## src/rtl/rooth_int_pkg.sv

```systemverilog
// Shared constants for the rooth interrupt controller: source count, register map, FSM states.
// Build option: define ROOTH_INT_EDGE_EN for rising-edge request capture (see rooth_int_ctrl).
package rooth_int_pkg;

    localparam int RI_INT_NUM   = 8;
    localparam int RI_ADDR_W    = 4;
    localparam int RI_CPU_WIDTH = 32;

    localparam logic [RI_ADDR_W-1:0] INT_PEND_ADDR  = 4'h0;
    localparam logic [RI_ADDR_W-1:0] INT_MASK_ADDR  = 4'h4;
    localparam logic [RI_ADDR_W-1:0] INT_CLAIM_ADDR = 4'h8;

    typedef enum logic [1:0] {
        INT_IDLE    = 2'd0,
        INT_REQ     = 2'd1,
        INT_SERVICE = 2'd2
    } int_state_e;

endpackage

```

## src/rtl/rooth_int_prio.sv

```systemverilog
// Fixed-priority encoder: the lowest set index of eligible wins.
module rooth_int_prio
    import rooth_int_pkg::*;
#(
    parameter int N   = RI_INT_NUM,
    parameter int IDW = $clog2(N)
) (
    input  logic [N-1:0]   eligible,
    output logic           any,
    output logic [N-1:0]   onehot,
    output logic [IDW-1:0] id
);

    // Scan from the top down so the lowest index is the last to overwrite.
    always_comb begin
        any    = |eligible;
        onehot = '0;
        id     = '0;
        for (int i = N - 1; i >= 0; i--) begin
            if (eligible[i]) begin
                onehot    = '0;
                onehot[i] = 1'b1;
                id        = IDW'(i);
            end
        end
    end

endmodule

```

## src/rtl/rooth_int_ctrl.sv

```systemverilog
// Interrupt controller feeding the rooth core int_flag_i: pending/mask registers, priority grant, req/ack/done.
// Build option: ROOTH_INT_EDGE_EN selects rising-edge capture of irq_src_i instead of level capture.
module rooth_int_ctrl
    import rooth_int_pkg::*;
#(
    parameter int INT_NUM   = RI_INT_NUM,
    parameter int ADDR_W    = RI_ADDR_W,
    parameter int CPU_WIDTH = RI_CPU_WIDTH
) (
    input  logic                 clk,
    input  logic                 rst_n,
    input  logic [INT_NUM-1:0]   irq_src_i,
    input  logic                 bus_wr_en_i,
    input  logic                 bus_rd_en_i,
    input  logic [ADDR_W-1:0]    bus_addr_i,
    input  logic [CPU_WIDTH-1:0] bus_wdata_i,
    output logic [CPU_WIDTH-1:0] bus_rdata_o,
    output logic                 int_req_o,
    output logic [INT_NUM-1:0]   int_flag_o,
    input  logic                 int_ack_i,
    input  logic                 int_done_i
);

    localparam int IDW = $clog2(INT_NUM);

    int_state_e           state_q, state_d;
    logic [INT_NUM-1:0]   pend_q, pend_d, mask_q, mask_d;
    logic [INT_NUM-1:0]   flag_d, set_vec, clr_vec;
    logic [INT_NUM-1:0]   eligible, eligible_nxt, win_onehot;
    logic [IDW-1:0]       win_id, flag_id, claim_q, claim_d;
    logic                 win_any, req_d, wr_pend, wr_mask, ack_hit;
    logic [CPU_WIDTH-1:0] rd_word;
    logic                 unused_flag_any;
    logic [INT_NUM-1:0]   unused_flag_onehot;
    logic                 unused_wdata;

    assign unused_wdata = ^bus_wdata_i[CPU_WIDTH-1:INT_NUM];

`ifdef ROOTH_INT_EDGE_EN
    logic [INT_NUM-1:0] src_p0, src_p1;

    // Stage p0 registers the raw line, p1 delays it once more for edge detection.
    always_ff @(posedge clk) begin
        if (!rst_n) begin
            src_p0 <= '0;
            src_p1 <= '0;
        end else begin
            src_p0 <= irq_src_i;
            src_p1 <= src_p0;
        end
    end

    assign set_vec = src_p0 & ~src_p1;
`else
    assign set_vec = irq_src_i;
`endif

    assign wr_pend = bus_wr_en_i && (bus_addr_i == ADDR_W'(INT_PEND_ADDR));
    assign wr_mask = bus_wr_en_i && (bus_addr_i == ADDR_W'(INT_MASK_ADDR));
    assign ack_hit = (state_q == INT_REQ) && int_ack_i;

    // Set is OR-ed in after the clear so a same-cycle request always survives.
    assign clr_vec      = (wr_pend ? bus_wdata_i[INT_NUM-1:0] : '0) | (ack_hit ? int_flag_o : '0);
    assign pend_d       = (pend_q & ~clr_vec) | set_vec;
    assign mask_d       = wr_mask ? bus_wdata_i[INT_NUM-1:0] : mask_q;
    assign eligible     = pend_q & mask_q;
    assign eligible_nxt = pend_d & mask_d;

    rooth_int_prio #(.N(INT_NUM), .IDW(IDW)) u_prio_win (
        .eligible (eligible),
        .any      (win_any),
        .onehot   (win_onehot),
        .id       (win_id)
    );

    rooth_int_prio #(.N(INT_NUM), .IDW(IDW)) u_prio_flag (
        .eligible (int_flag_o),
        .any      (unused_flag_any),
        .onehot   (unused_flag_onehot),
        .id       (flag_id)
    );

    always_comb begin
        state_d = state_q;
        req_d   = int_req_o;
        flag_d  = int_flag_o;
        claim_d = claim_q;
        case (state_q)
            INT_IDLE: begin
                if (win_any) begin
                    state_d = INT_REQ;
                    req_d   = 1'b1;
                    flag_d  = win_onehot;
                end
            end
            INT_REQ: begin
                // Ack takes precedence; otherwise withdraw once the granted source stops being eligible.
                if (int_ack_i) begin
                    state_d = INT_SERVICE;
                    req_d   = 1'b0;
                    flag_d  = '0;
                    claim_d = flag_id;
                end else if ((int_flag_o & eligible_nxt) == '0) begin
                    state_d = INT_IDLE;
                    req_d   = 1'b0;
                    flag_d  = '0;
                end
            end
            INT_SERVICE: begin
                if (int_done_i) state_d = INT_IDLE;
            end
            default: begin
                state_d = INT_IDLE;
                req_d   = 1'b0;
                flag_d  = '0;
            end
        endcase
    end

    always_comb begin
        rd_word = '0;
        if (bus_addr_i == ADDR_W'(INT_PEND_ADDR)) begin
            rd_word[INT_NUM-1:0] = pend_q;
        end else if (bus_addr_i == ADDR_W'(INT_MASK_ADDR)) begin
            rd_word[INT_NUM-1:0] = mask_q;
        end else if (bus_addr_i == ADDR_W'(INT_CLAIM_ADDR)) begin
            rd_word[8]       = (state_q == INT_SERVICE);
            rd_word[IDW-1:0] = claim_q;
        end
    end

    always_ff @(posedge clk) begin
        if (!rst_n) begin
            state_q     <= INT_IDLE;
            pend_q      <= '0;
            mask_q      <= '0;
            claim_q     <= '0;
            int_req_o   <= 1'b0;
            int_flag_o  <= '0;
            bus_rdata_o <= '0;
        end else begin
            state_q    <= state_d;
            pend_q     <= pend_d;
            mask_q     <= mask_d;
            claim_q    <= claim_d;
            int_req_o  <= req_d;
            int_flag_o <= flag_d;
            if (bus_rd_en_i) bus_rdata_o <= rd_word;
        end
    end

endmodule

```

## config.mk

```make
export PLATFORM = asap7
export DESIGN_NAME = rooth_int_ctrl
export DESIGN_NICKNAME = d
export VERILOG_FILES = /design/src/rtl/rooth_int_pkg.sv /design/src/rtl/rooth_int_prio.sv /design/src/rtl/rooth_int_ctrl.sv
export SDC_FILE = /design/constraint.sdc
export NUM_CORES = 1
export LEC_CHECK = 0
export BUFFER_PORTS_ARGS = -buffer_cell BUFx2_ASAP7_75t_R
export CORE_ASPECT_RATIO = 1.2
export CORE_UTILIZATION = 40
export CORNER = TC
export CTS_BUF_LIST = BUFx16f_ASAP7_75t_R
export DETAILED_ROUTE_END_ITERATION = 8
export GPL_TIMING_DRIVEN = 0
export PLACE_DENSITY = 0.75
export SYNTH_ARGS = -nofsm -noshare
export SYNTH_HDL_FRONTEND = slang
export SYNTH_SLANG_ARGS = --single-unit
```

## constraint.sdc

```tcl
# times in ps, capacitances in fF
create_clock -name clk -period 1030 [get_ports clk]
set_clock_uncertainty 20 [all_clocks]
set_input_delay 51.5 -clock clk [delete_from_list [all_inputs] [get_ports clk]]
set_output_delay 51.5 -clock clk [all_outputs]
set_load 1 [all_outputs]
```

# Word-level counts from Yosys, hierarchy flattened
# Index checks and enable logic that the tools add are counted.
word_totals:
  regBits: 39
  inputBits: 50
  output_inout_bits: 41
  wordCells: 71
op_classes:
  eq_ne: 7
  mux: 39
  n_bitwise: 8
  n_reduce_logical: 10
ops:
  columns: ["cell", "n"]
  rows:
  - ["$mux W8", 15]
  - ["$and A8 B8 Y8", 4]
  - ["$mux W3", 10]
  - ["$pmux W8 S3", 1]
  - ["$or A8 B8 Y8", 2]
  - ["$logic_not A8 Y1", 1]
  - ["$mux W2", 4]
  - ["$not A8 Y8", 1]
  - ["$reduce_or A8 Y1", 1]
  - ["$mux W1", 6]
  - ["$pmux W2 S3", 1]
  - ["$reduce_and A3 Y1", 2]
  - ["$mux W5", 1]
  - ["$eq A4 B3 Y1 const B", 1]
  - ["$eq A4 B4 Y1 const B", 1]
  - ["$logic_not A4 Y1", 1]
  - ["$logic_and A1 B1 Y1", 3]
  - ["$ne A3 B2 Y1 const B", 1]
  - ["$pmux W1 S3", 1]
  - ["$eq A2 B1 Y1 const B", 1]
  - ["$eq A2 B2 Y1 const B", 1]
  - ["$logic_not A2 Y1", 1]
  - ["$ne A2 B1 Y1 const B", 1]
  - ["$ne A2 B2 Y1 const B", 1]
  - ["other kinds (2)", 2]

# Logic depth before layout (Yosys ltp)
# Gate-level depths: netlist (run 1).
depth:
  depth_word: 13
  depth_mapped: 9
  depth_no_buf: 8

# By module
# A second synthesis (run 1) with hierarchy kept.
hier_totals:
  cells_unflattened: 330
  area_unflattened_um2: 36.975
modules_own_cells:
  columns: ["module", "instances", "cells_per_inst", "area_per_inst_um2", "seq_area_each_um2"]
  rows:
  - ["rooth_int_ctrl", 1, 274, 32.338, 11.372]
  - ["rooth_int_prio", 2, 28, 2.318, 0.000]

# Worst setup path before layout (run 1)
# OpenSTA, ideal clock, no wires.
synth_path:
  kind: "register -> register"
  from: "register state_q[0]"
  to: "register int_flag_o[4]"
  setup_time_ps: 6.8
  arrival_ps: 317.1
  path_slack_ps: 686.1
  path_stages_with_launch: 10
  n_path_buf: 1
  period_less_slack_ps: 343.9
  cell_sequence: "DFFHQNx1 -> INVx2 -> AND3x1 -> BUFx3 -> AO221x1 -> AO22x1 -> AND4x1 -> AO21x2 -> NAND2x2 -> AO33x2"
synth_via:
  elab_chain_len: 12
  elab_cells_between_ends: 17
synth_rtl:
  columns: ["element", "line", "rtl"]
  rows:
  - ["from (decl)", "rooth_int_ctrl.sv:26", "int_state_e state_q, state_d;"]
  - ["from (signal assigned)", "rooth_int_ctrl.sv:142", "state_q <= state_d;"]
  - ["$eq A2 B1 Y1", "rooth_int_ctrl.sv:60, rooth_int_ctrl.sv:88", null]
  - ["$logic_and A1 B1 Y1", "rooth_int_ctrl.sv:60", "assign ack_hit = (state_q == INT_REQ) && int_ack_i;"]
  - ["$mux W8", "rooth_int_ctrl.sv:63", "assign clr_vec = (wr_pend ? bus_wdata_i[INT_NUM-1:0] : '0) | (ack_hit ? int_flag_o : '0);"]
  - ["$or A8 B8 Y8", "rooth_int_ctrl.sv:63", null]
  - ["$not A8 Y8", "rooth_int_ctrl.sv:64", "assign pend_d = (pend_q & ~clr_vec) | set_vec;"]
  - ["$and A8 B8 Y8", "rooth_int_ctrl.sv:64", null]
  - ["$or A8 B8 Y8", "rooth_int_ctrl.sv:64", null]
  - ["$and A8 B8 Y8", "rooth_int_ctrl.sv:67", "assign eligible_nxt = pend_d & mask_d;"]
  - ["$and A8 B8 Y8", "rooth_int_ctrl.sv:103", "end else if ((int_flag_o & eligible_nxt) == '0) begin"]
  - ["$logic_not A8 Y1", "rooth_int_ctrl.sv:103", null]
  - ["$ne A3 B2 Y1 (no line)", null, null]
  - ["$reduce_and A3 Y1 (no line)", null, null]
  - ["to (signal assigned)", "rooth_int_ctrl.sv:147", "int_flag_o <= flag_d;"]
  - ["to (decl)", "rooth_int_ctrl.sv:19", "output logic [INT_NUM-1:0] int_flag_o,"]
# Several ways; a longest one is shown, not always the timed one.
# A chain may end at the register's enable or synchronous reset.

# Final worst setup path (run 1)
# Same ends and word-level chain as after synthesis.

==> qor.csv, run 1 <==
stage,metric,value,unit
clocking,CTS tree,done,
worst_setup_path,CP required,1044,ps
min_path,Worst Hold Endpoint,pend_q[7],
cells_and_area,Area Growth Syn to Fin,25.3,%
sta,highest clock rate,2590,MHz
global_routing,largest net degree at the start of global routing,14,
logic_synthesis,Simple-Gate Fraction of Synth Area,19.6,%
worst_setup_path,RR Endpoint,int_flag_o[4],
worst_setup_path,critical-path cell list,"INVx2, AND3x1, BUFx3, AO221x1, AO22x1, AND4x1, AO21x2, NAND2x2, AO33x2",
cells_and_area,share of post-route cells with drive strength above 1,42.5,%
worst_setup_path,RR Startpoint,state_q[0],
logic_synthesis,Synth cell types,28,
clocking,clk buf depth,2,
worst_setup_path,buffers plus inverters on the worst setup path,2,
power_and_ir_drop,maximum VDD drop,0.00128,V
min_path,min-delay src,irq_src_i[7],
clocking,Root Buffer,BUFx16f,
power_and_ir_drop,LEAKAGE,38.3,nW
logic_synthesis,main combinational cell family by area after synthesis,compound AO/OA/AOI/OAI gates,
logic_synthesis,post-synthesis compound-gate area fraction,29.3,%
worst_setup_path,Worst R2R Setup Slack,644,ps
logic_synthesis,xor/xnor share of the synthesized area,0,%
worst_setup_path,"delay-heaviest family, CP",compound AO/OA/AOI/OAI gates,
worst_setup_path,Worst setup SP type,register,
placement,Place WS,640,ps
floorplan,Die X,10.2,um
worst_setup_path,crit-path max FO,10,
power_and_ir_drop,Pwr Density,3140,nW/um2
logic_synthesis,top-area cell type share of the netlist area,35.1,%
sta,Setup-failing EPs final,0,
clocking,clk slew on worst S/H paths,11,ps
routing,initial DRC count,91,
logic_synthesis,top post-synthesis cells by area,"DFFHQNx1 35%, OA211x2 7.9%, INVx1 7.8%, BUFx2 6.7%, OA21x2 5.3%",
sta,Slew @ Worst Pin,72.6,ps
cells_and_area,# nets final,402,
global_routing,total track usage,8.01,%
routing,vias post-DR,2701,
global_routing,number of global-route vias before repair,2623,
clocking,Resize count post-CTS,0,
routing,ANT nets after route,0,
logic_synthesis,dominant cell type by area after synthesis,DFFHQNx1,
worst_setup_path,R2R cell count,9,
floorplan,# rows,36,
worst_setup_path,crit path max-delay cell type,DFFHQNx1,
worst_setup_path,crit path DAT,400,ps
sta,setup tns final,0,ps
sta,RSZ-0062 raised after global routing,no,
logic_synthesis,most frequent cells after synthesis,"58 x INVx1, 39 x DFFHQNx1, 30 x BUFx2",
floorplan,Initial Utilization,40.9,%
logic_synthesis,most common cell in the netlist,INVx1,
routing,TritonRoute pass-1 iters,4,
floorplan,Die Y,11.9,um
cells_and_area,ANT cells,0,
sta,final worst path period need,386,ps
cells_and_area,Fill cells,450,
min_path,hold path depth,2,
worst_setup_path,Worst Setup End Kind,register,
logic_synthesis,"Avg Cell Area, Syn",0.115,um2
sta,Final WS setup,644,ps
logic_synthesis,Post-Syn Instances,281,
sta,final hold vios,0,
cells_and_area,post-route cell area,40.6,um2
status,status,completed,
logic_synthesis,Most used DFF post-synth,DFFHQNx1,
floorplan,Ports,91,
clocking,# Post-CTS Setup Buffers,0,
logic_synthesis,Ys Warns,1,
routing,DR vias/cell,6.36,
worst_setup_path,CP Class,reg2reg,
placement,placer congestion estimate,0.538,
logic_synthesis,Synth async-reset ratio,0,%
logic_synthesis,Synth Cell Area,32.4,um2
worst_setup_path,Worst setup startpoint,state_q[0],
clocking,worst-skew pair later-pin latency,40,ps
routing,DR DRC count,0,
logic_synthesis,"Seq/Total Area, Yosys",35.1,%
worst_setup_path,"slowest stage delay, CP",69,ps
min_path,Hold Crit Class,in2reg,
logic_synthesis,Adder-Cell Fraction of Synth Area,0,%
floorplan,area of the core,79.3,um2
sta,Final Cycle Share,37.4,%
sta,Final Max Tran Viols,0,
global_routing,global-route wire length before repair,1.20,mm
routing,WL per Instance,1.85,um
sta,Slew HR,77.3,%
job,Max Cap Viol,0,
clocking,CTS buffer count,5,
clocking,Clock Sink Count,39,
clocking,hold_buf cts,0,
floorplan,die area,121,um2
logic_synthesis,synthesized flop and latch total,39,
routing,Total Wirelength,788,um
placement,Area after DPL,38.6,um2
clocking,H-tree depth,2,
placement,detailed placement HPWL,606,um
sta,hold slack,17.2,ps
placement,Port-buffer cells,42,
global_routing,grt ovf,0,
kinds of logic after synthesis:
family / count (synthesis)
AO/OA/AOI/OAI: 79
buffers and inverters: 93
flip-flops: 39
other: 1
AND/OR/NAND/NOR: 69
power by group:
group / switching, W / internal [W]
sequential: 0.00000176 / 0.0000476
clock: 0.0000196 / 0.0000408
combinational: 0.00000894 / 0.00000881
worst reg2reg max path, delay by kind of cell (launching register included):
| family | cells | stage delay, ps |
|---|---|---|
| AOI/OAI and AO/OA | 4 | 140 |
| and+or+nand+nor | 3 | 94 |
| DFF | 1 | 69 |
| buffers and inverters | 2 | 59 |
area by class of cell:
type,instances,area (um2),area share (%)
flip-flops and latches,39,11.4,28.0
tie cells,23,1.01,2.48
inverters,60,2.65,6.53
plain buffers,33,2.51,6.17
multi-input cells,148,15.9,39.0
well taps,72,2.10,5.17
clock inverters,2,0.146,0.359
repair buffers,42,3.06,7.53
clock buffers,6,1.92,4.74
worst max-delay path by stage:
stage / endpoint / slack [ps] / depth (start not counted)
floorplan: int_flag_o[4] / 686 / 9
global placement: int_flag_o[4] / 641 / 10
detailed placement: int_flag_o[4] / 640 / 10
CTS: int_flag_o[4] / 649 / 9
global route: int_flag_o[4] / 635 / 9
finish: int_flag_o[4] / 644 / 9
registers in the layout, indices dropped and copies added (netlist names):
name	count
int_req_o	1
int_flag_o	8
mask_q	8
bus_rdata_o	9
pend_q	8
state_q	2
claim_q	3
metal layers:
metal | share of wire [%] | routed length (um) | up-vias | GRT usage (%)
M1 | - | - | 1067 | -
M2 | 34 | 269 | 1394 | 16.0
M3 | 50 | 393 | 193 | 17.2
M4 | 9.9 | 78 | 47 | 2.29
M5 | 6.0 | 47 | 0 | 3.41
M6 | 0 | 0 | 0 | 0
M7 | 0 | 0 | - | 0
layout by cell type, fill, tap and decap left out, types with 3 or more instances in the layout:
cell,Yosys,routed
DFFHQNx1,39,39
NAND2x1,15,15
OR3x1,17,17
BUFx16f,0,6
OR2x2,4,4
AO21x1,5,5
NOR2x1,8,8
AO22x1,8,8
AO32x2,7,7
OA211x2,22,22
OA21x2,17,17
OA22x2,8,8
OR4x1,3,3
AND4x1,7,7
TIELOx1,1,23
BUFx2,30,72
AO221x1,8,8
INVx1,58,58
AND3x1,10,10
metrics by stage:
step | power, W | cells | util, %
2_1_floorplan | 0.0000630 | 303 | -
3_3_place_gp | 0.0000677 | 417 | 48.7
3_5_place_dp | 0.0000680 | 417 | 48.7
4_1_cts | 0.000128 | 425 | 51.3
5_1_grt | 0.000130 | 425 | 51.3
6_report | 0.000128 | 425 | 51.3
No activity file was read; power rests on OpenSTA's default activity.
==> run 2, diff against run 1 <==
PLACE_DENSITY = 0.77   (was 0.75)
clock period = 340 ps   (was 1030 ps; I/O delays follow)
==> run 2 against run 1 <==
Net effect: critical path depth unchanged; cell area up 6.3%; first-iteration DRC count down 15%; critical path type unchanged.
==> qor.csv, run 2 (synthesis results as in run 1) <==
stage,metric,value,unit
placement,Place WS,-28.7,ps
sta,Setup-failing EPs final,0,
global_routing,global-route wire length before repair,1.24,mm
placement,detailed placement HPWL,599,um
worst_setup_path,CP Class,reg2reg,
sta,Final Max Tran Viols,0,
clocking,Root Buffer,BUFx16f,
worst_setup_path,crit path DAT,351,ps
power_and_ir_drop,Comb pwr share,17.4,%
worst_setup_path,Worst Setup End Kind,register,
routing,initial DRC count,77,
global_routing,total track usage,8.15,%
clocking,Clock Sink Count,39,
power_and_ir_drop,internal power,0.000283,W
routing,TritonRoute pass-1 iters,4,
routing,DR DRC count,0,
clocking,worst-skew pair later-pin latency,41,ps
sta,Final WS setup,3.70,ps
cells_and_area,Area Growth Syn to Fin,33.2,%
worst_setup_path,Worst setup SP type,register,
job,Max Cap Viol,0,
routing,vias post-DR,2850,
sta,final hold vios,0,
sta,Final Cycle Share,98.9,%
worst_setup_path,"delay-heaviest family, CP",compound AO/OA/AOI/OAI gates,
power_and_ir_drop,Sw Share,24.9,%
placement,Port-buffer cells,42,
routing,DR vias/cell,6.26,
clocking,CTS tree,done,
placement,placed insts,417,
worst_setup_path,crit path max-delay cell type,DFFHQNx1,
routing,WL per Instance,1.80,um
power_and_ir_drop,maximum VDD drop,0.00275,V
global_routing,largest net degree at the start of global routing,13,
clocking,clk slew on worst S/H paths,11,ps
cells_and_area,Final Util,54.5,%
worst_setup_path,crit-path max FO,5,
cells_and_area,max FFs per register,9,
sta,Slew HR,76.3,%
cells_and_area,most frequent cells in the layout,"90 x BUFx2, 58 x INVx1, 39 x DFFHQNx1, 23 x TIELOx1, 22 x OA211x2",
cells_and_area,Fill cells,408,
worst_setup_path,buffers plus inverters on the worst setup path,2,
cells_and_area,share of post-route cells with drive strength above 1,48.3,%
power_and_ir_drop,LEAKAGE,42.4,nW
sta,final worst path period need,336,ps
power_and_ir_drop,Pwr Density,8720,nW/um2
clocking,clk buf depth,2,
routing,Total Wirelength,820,um
cells_and_area,Biggest register,bus_rdata_o,
floorplan,die area,121,um2
floorplan,area of the core,79.3,um2
worst_setup_path,"slowest stage delay, CP",58,ps
floorplan,Initial Utilization,40.9,%
floorplan,Die X,10.2,um
clocking,CTS buffer count,5,
worst_setup_path,CP required,354,ps
placement,placer congestion estimate,0.559,
power_and_ir_drop,Seq pwr share,39.6,%
worst_setup_path,critical-path cell list,"INVx2, AND3x4, BUFx12f, AO221x1, AO22x1, AND4x1, AO21x2, NAND2x2, AO33x2",
sta,hold slack,0.276,ps
global_routing,number of global-route vias before repair,2660,
cells_and_area,Finished Layout Cells,455,
cells_and_area,# nets final,432,
status,status,completed,
floorplan,# rows,36,
clocking,H-tree depth,2,
sta,highest clock rate,2970,MHz
floorplan,Ports,91,
routing,ANT nets after route,0,
cells_and_area,ANT cells,0,
power_and_ir_drop,Psw,0.0000939,W
sta,Slew @ Worst Pin,75.7,ps
floorplan,Die Y,11.9,um
power_and_ir_drop,Clock power frac,43.0,%
min_path,Hold Crit Class,in2reg,
cells_and_area,"commonest non-fill, non-tap cell in the layout",BUFx2,
global_routing,grt ovf,0,
==> run 2: worst paths after layout <==
path / from / end / slack [ps] / cells after the start
min: irq_src_i[6] / pend_q[6] / 0.3 / 3
min reg2reg: bus_rdata_o[8] / bus_rdata_o[8] / 54 / 2
max reg2reg: state_q[0] / int_flag_o[4] / 4 / 9
max: state_q[0] / int_flag_o[4] / 4 / 9
==> run 2: power by group through the flow <==
stage / combinational, W / sequential (W) / clock, W
finish: 0.0000654 / 0.000149 / 0.000162
global route: 0.0000682 / 0.000149 / 0.000167
CTS: 0.0000588 / 0.000149 / 0.000162
detailed placement: 0.0000531 / 0.000153 / 0
global placement: 0.0000526 / 0.000153 / 0
floorplan: 0.0000391 / 0.000152 / 0
==> run 2: metrics by stage <==
step | instance area [um2] | power [W] | TNS (ps)
CTS | 41.9 | 0.000370 | 0
floorplan | 33.4 | 0.000191 | 0
detailed placement | 38.6 | 0.000206 | -221
finish | 43.2 | 0.000377 | 0
global placement | 38.6 | 0.000205 | -208
global route | 43.2 | 0.000384 | -0.909
==> run 2: routing by layer <==
metal | GRT usage, % | routed length (um) | vias to the layer above
M6 | 0 | 0 | 0
M1 | - | - | 1128
M5 | 3.27 | 42 | 0
M4 | 2.08 | 85 | 47
M3 | 17.8 | 420 | 194
M2 | 16.4 | 272 | 1481
M7 | 0 | 0 | -
==> run 2: timing repair <==
| action | 4_1_cts | 5_1_grt |
|---|---|---|
| gates resized for setup | 2 | 6 |
| endpoints found under the hold margin | 16 | 1 |
| hold buffers | 17 | 1 |
| gates cloned | 0 | 2 |
| pin swaps | 0 | 6 |
| endpoints found under the setup margin | 9 | 8 |
| setup buffers | 2 | 8 |
==> run 2: layout make-up <==
class / count / area (um2) / share of cell area (%)
tie: 23 / 1.01 / 2.33
tap: 72 / 2.10 / 4.86
sequential: 39 / 11.4 / 26.3
buffer: 33 / 2.68 / 6.21
inverter: 60 / 2.65 / 6.14
timing repair buffer: 71 / 5.41 / 12.5
multi-input combinational: 149 / 16.2 / 37.5
clock buffer: 5 / 1.60 / 3.71
clock inverter: 3 / 0.190 / 0.439
==> run 2: worst register-to-register path, delay by kind of cell (launching register included) <==
family | cells | stage delay [ps]
compound gates | 4 | 134
buf+inv | 2 | 36
flops | 1 | 58
simple gates | 3 | 82
==> run 3, diff against run 2 <==
ABC_AREA = 1   (was unset)
PLACE_DENSITY = 0.76   (was 0.77)
==> run 3 against run 2 <==
Net effect: critical path depth did not move; utilization shrank 2.7 points; first-iteration DRC count fell by 45%; highest routed layer unchanged; fmax grew 2.5%; sequential power hardly changed; clock power is essentially flat.
==> qor.csv, run 3 <==
stage,metric,value,unit
worst_setup_path,Worst Setup End Kind,register,
logic_synthesis,Synth cell types,29,
sta,final worst path period need,328,ps
clocking,CTS buffer count,5,
logic_synthesis,main combinational cell family by area after synthesis,compound AO/OA/AOI/OAI gates,
power_and_ir_drop,Pwr Density,8060,nW/um2
cells_and_area,most frequent cells in the layout,"89 x BUFx2, 42 x INVx1, 39 x DFFHQNx1, 35 x AOI21x1, 31 x NOR2x1",
floorplan,Die X,10.7,um
routing,TritonRoute pass-1 iters,4,
logic_synthesis,Synth Cell Area,36.0,um2
power_and_ir_drop,LEAKAGE,42.2,nW
sta,Slew @ Worst Pin,66.4,ps
logic_synthesis,"Seq/Total Area, Yosys",31.6,%
worst_setup_path,buffers plus inverters on the worst setup path,3,
routing,DR vias/cell,6.05,
clocking,Root Buffer,BUFx16f,
placement,detailed placement HPWL,618,um
logic_synthesis,Synth async-reset ratio,0,%
sta,setup tns final,0,ps
sta,Setup-failing EPs final,0,
placement,Place WS,-15.3,ps
sta,Slew HR,79.2,%
cells_and_area,ANT cells,0,
logic_synthesis,Most used DFF post-synth,DFFHQNx1,
clocking,clk buf depth,2,
sta,Final WS setup,11.8,ps
logic_synthesis,Ys Warns,1,
clocking,CTS tree,done,
global_routing,global-route wire length before repair,1.29,mm
logic_synthesis,post-synthesis compound-gate area fraction,34.5,%
worst_setup_path,CP Class,reg2reg,
logic_synthesis,Simple-Gate Fraction of Synth Area,19.8,%
sta,RSZ-0062 raised after global routing,no,
clocking,Clock Sink Count,39,
sta,final hold vios,0,
clocking,H-tree depth,2,
clocking,clk slew on worst S/H paths,11,ps
floorplan,Initial Utilization,40.9,%
sta,Final Max Tran Viols,0,
placement,Area after DPL,42.3,um2
logic_synthesis,top-area cell type share of the netlist area,31.6,%
floorplan,die area,132,um2
routing,Total Wirelength,796,um
placement,placer congestion estimate,0.536,
worst_setup_path,critical-path cell list,"BUFx3, AND2x2, INVx1, OR3x1, AO21x1, OA21x2, INVx2, OAI21x1, AOI21x1",
placement,Port-buffer cells,42,
cells_and_area,Biggest register,bus_rdata_o,
logic_synthesis,"Avg Cell Area, Syn",0.118,um2
logic_synthesis,most common cell in the netlist,INVx1,
min_path,Hold Crit Class,in2reg,
worst_setup_path,"slowest stage delay, CP",56,ps
worst_setup_path,crit path max-delay cell type,DFFHQNx1,
floorplan,Die Y,12.4,um
logic_synthesis,xor/xnor share of the synthesized area,0,%
worst_setup_path,"delay-heaviest family, CP",compound AO/OA/AOI/OAI gates,
cells_and_area,"commonest non-fill, non-tap cell in the layout",BUFx2,
clocking,worst-skew pair later-pin latency,40,ps
floorplan,# rows,38,
power_and_ir_drop,maximum VDD drop,0.00271,V
global_routing,largest net degree at the start of global routing,12,
routing,DR DRC count,0,
routing,vias post-DR,2868,
routing,WL per Instance,1.68,um
logic_synthesis,dominant cell type by area after synthesis,DFFHQNx1,
global_routing,total track usage,7.74,%
floorplan,Ports,91,
floorplan,area of the core,88.1,um2
logic_synthesis,Adder-Cell Fraction of Synth Area,0,%
routing,ANT nets after route,0,
logic_synthesis,top post-synthesis cells by area,"DFFHQNx1 32%, AOI21x1 11%, OA21x2 7.9%, NOR2x1 7.5%, OAI21x1 6.5%",
cells_and_area,Fill cells,502,
worst_setup_path,crit-path max FO,9,
worst_setup_path,crit path DAT,333,ps
sta,highest clock rate,3050,MHz
routing,initial DRC count,42,
global_routing,number of global-route vias before repair,2816,
job,Max Cap Viol,0,
logic_synthesis,Post-Syn Instances,305,
logic_synthesis,synthesized flop and latch total,39,
worst_setup_path,CP required,345,ps
global_routing,grt ovf,0,
power_and_ir_drop,total power,0.000368,W
cells_and_area,share of post-route cells with drive strength above 1,38.9,%
cells_and_area,post-route cell area,45.7,um2
status,status,completed,
cells_and_area,max FFs per register,9,
worst_setup_path,Worst setup SP type,register,
cells_and_area,# nets final,447,
sta,Final Cycle Share,96.5,%
cells_and_area,Area Growth Syn to Fin,26.8,%
logic_synthesis,most frequent cells after synthesis,"41 x INVx1, 39 x DFFHQNx1, 35 x AOI21x1",
## run 3: cell count changes in the layout (fill, tap and decap cells not counted), sizes merged, moves of 7 or more
cell and change:
INV -7, BUF -9, AO22 -8, OA22 -8
NOR2 +26, OA21 +11, AND3 -8, OA211 -18
AOI21 +35, OR3 -14, AO221 -7, OAI21 +18
## run 3: stage by stage
| stage | hold WS [ps] | utilization (%) | std cells |
|---|---|---|---|
| floorplan | 7.29 | - | 327 |
| global placement | 26.8 | 48.0 | 445 |
| detailed placement | 27.7 | 48.0 | 445 |
| CTS | 4.27 | 51.6 | 472 |
| global route | 6.08 | 51.8 | 474 |
| finish | 4.97 | 51.8 | 474 |
## run 3: repair_timing
action | 4_1_cts | 5_1_grt
setup buffers | 1 | 2
endpoints found under the hold margin | 10 | 0
pin swaps | 1 | 1
resized for setup | 0 | 0
setup endpoints to repair | 9 | 9
hold buffers | 18 | 0
## run 3: final timing paths
path	depth (start not counted)	slack [ps]	from	end
setup / recovery	9	12	state_q[0]	int_flag_o[4]
hold / removal	3	5	bus_wdata_i[7]	mask_q[7]
setup reg to reg	9	12	state_q[0]	int_flag_o[4]
hold reg to reg	1	41	claim_q[0]	claim_q[0]
## run 3: layout make-up
type                    count  area [um2]  area share (%)
inverters                  53        2.49            5.46
clock buffers               5        1.60            3.51
clock inverters             3       0.160           0.351
repair buffers             63        4.69            10.3
plain buffers              32        2.55            5.59
tie cells                  23        1.01            2.20
flip-flops and latches     39        11.4            24.9
multi-input cells         180        19.6            42.8
well taps                  76        2.22            4.85
## run 3: cell families (layout without fill, tap and decap cells)
| kind of cell | Yosys count | count (layout) |
|---|---|---|
| other | 1 | 23 |
| AOI/OAI and AO/OA | 109 | 109 |
| and+or+nand+nor | 71 | 71 |
| buffers and inverters | 85 | 156 |
| DFF | 39 | 39 |
## run 3: report_power, final
group | switching, W | total, W | internal (W)
registers | 0.00000405 | 0.000148 | 0.000144
clock network | 0.0000556 | 0.000159 | 0.000103
logic | 0.0000345 | 0.0000612 | 0.0000267
total | 0.0000941 | 0.000368 | 0.000274
## run 3: worst register-to-register path, stage delays in order, from the launching register on
cell and delay (ps):
DFFHQNx1 56, BUFx3 24, AND2x2 26, INVx1 27, OR3x1 41, AO21x1 25, OA21x2 29, INVx2 30
OAI21x1 19, AOI21x1 14
## run 3: layer usage
metal | GRT usage [%] | up-vias | share of wire, % | routed length, um
M1 | - | 1160 | - | -
M2 | 15.6 | 1490 | 36 | 286
M3 | 16.7 | 174 | 50 | 395
M4 | 2.51 | 44 | 9.3 | 74
M5 | 2.84 | 0 | 5.0 | 40
M6 | 0 | 0 | 0 | 0
M7 | 0 | - | 0 | 0
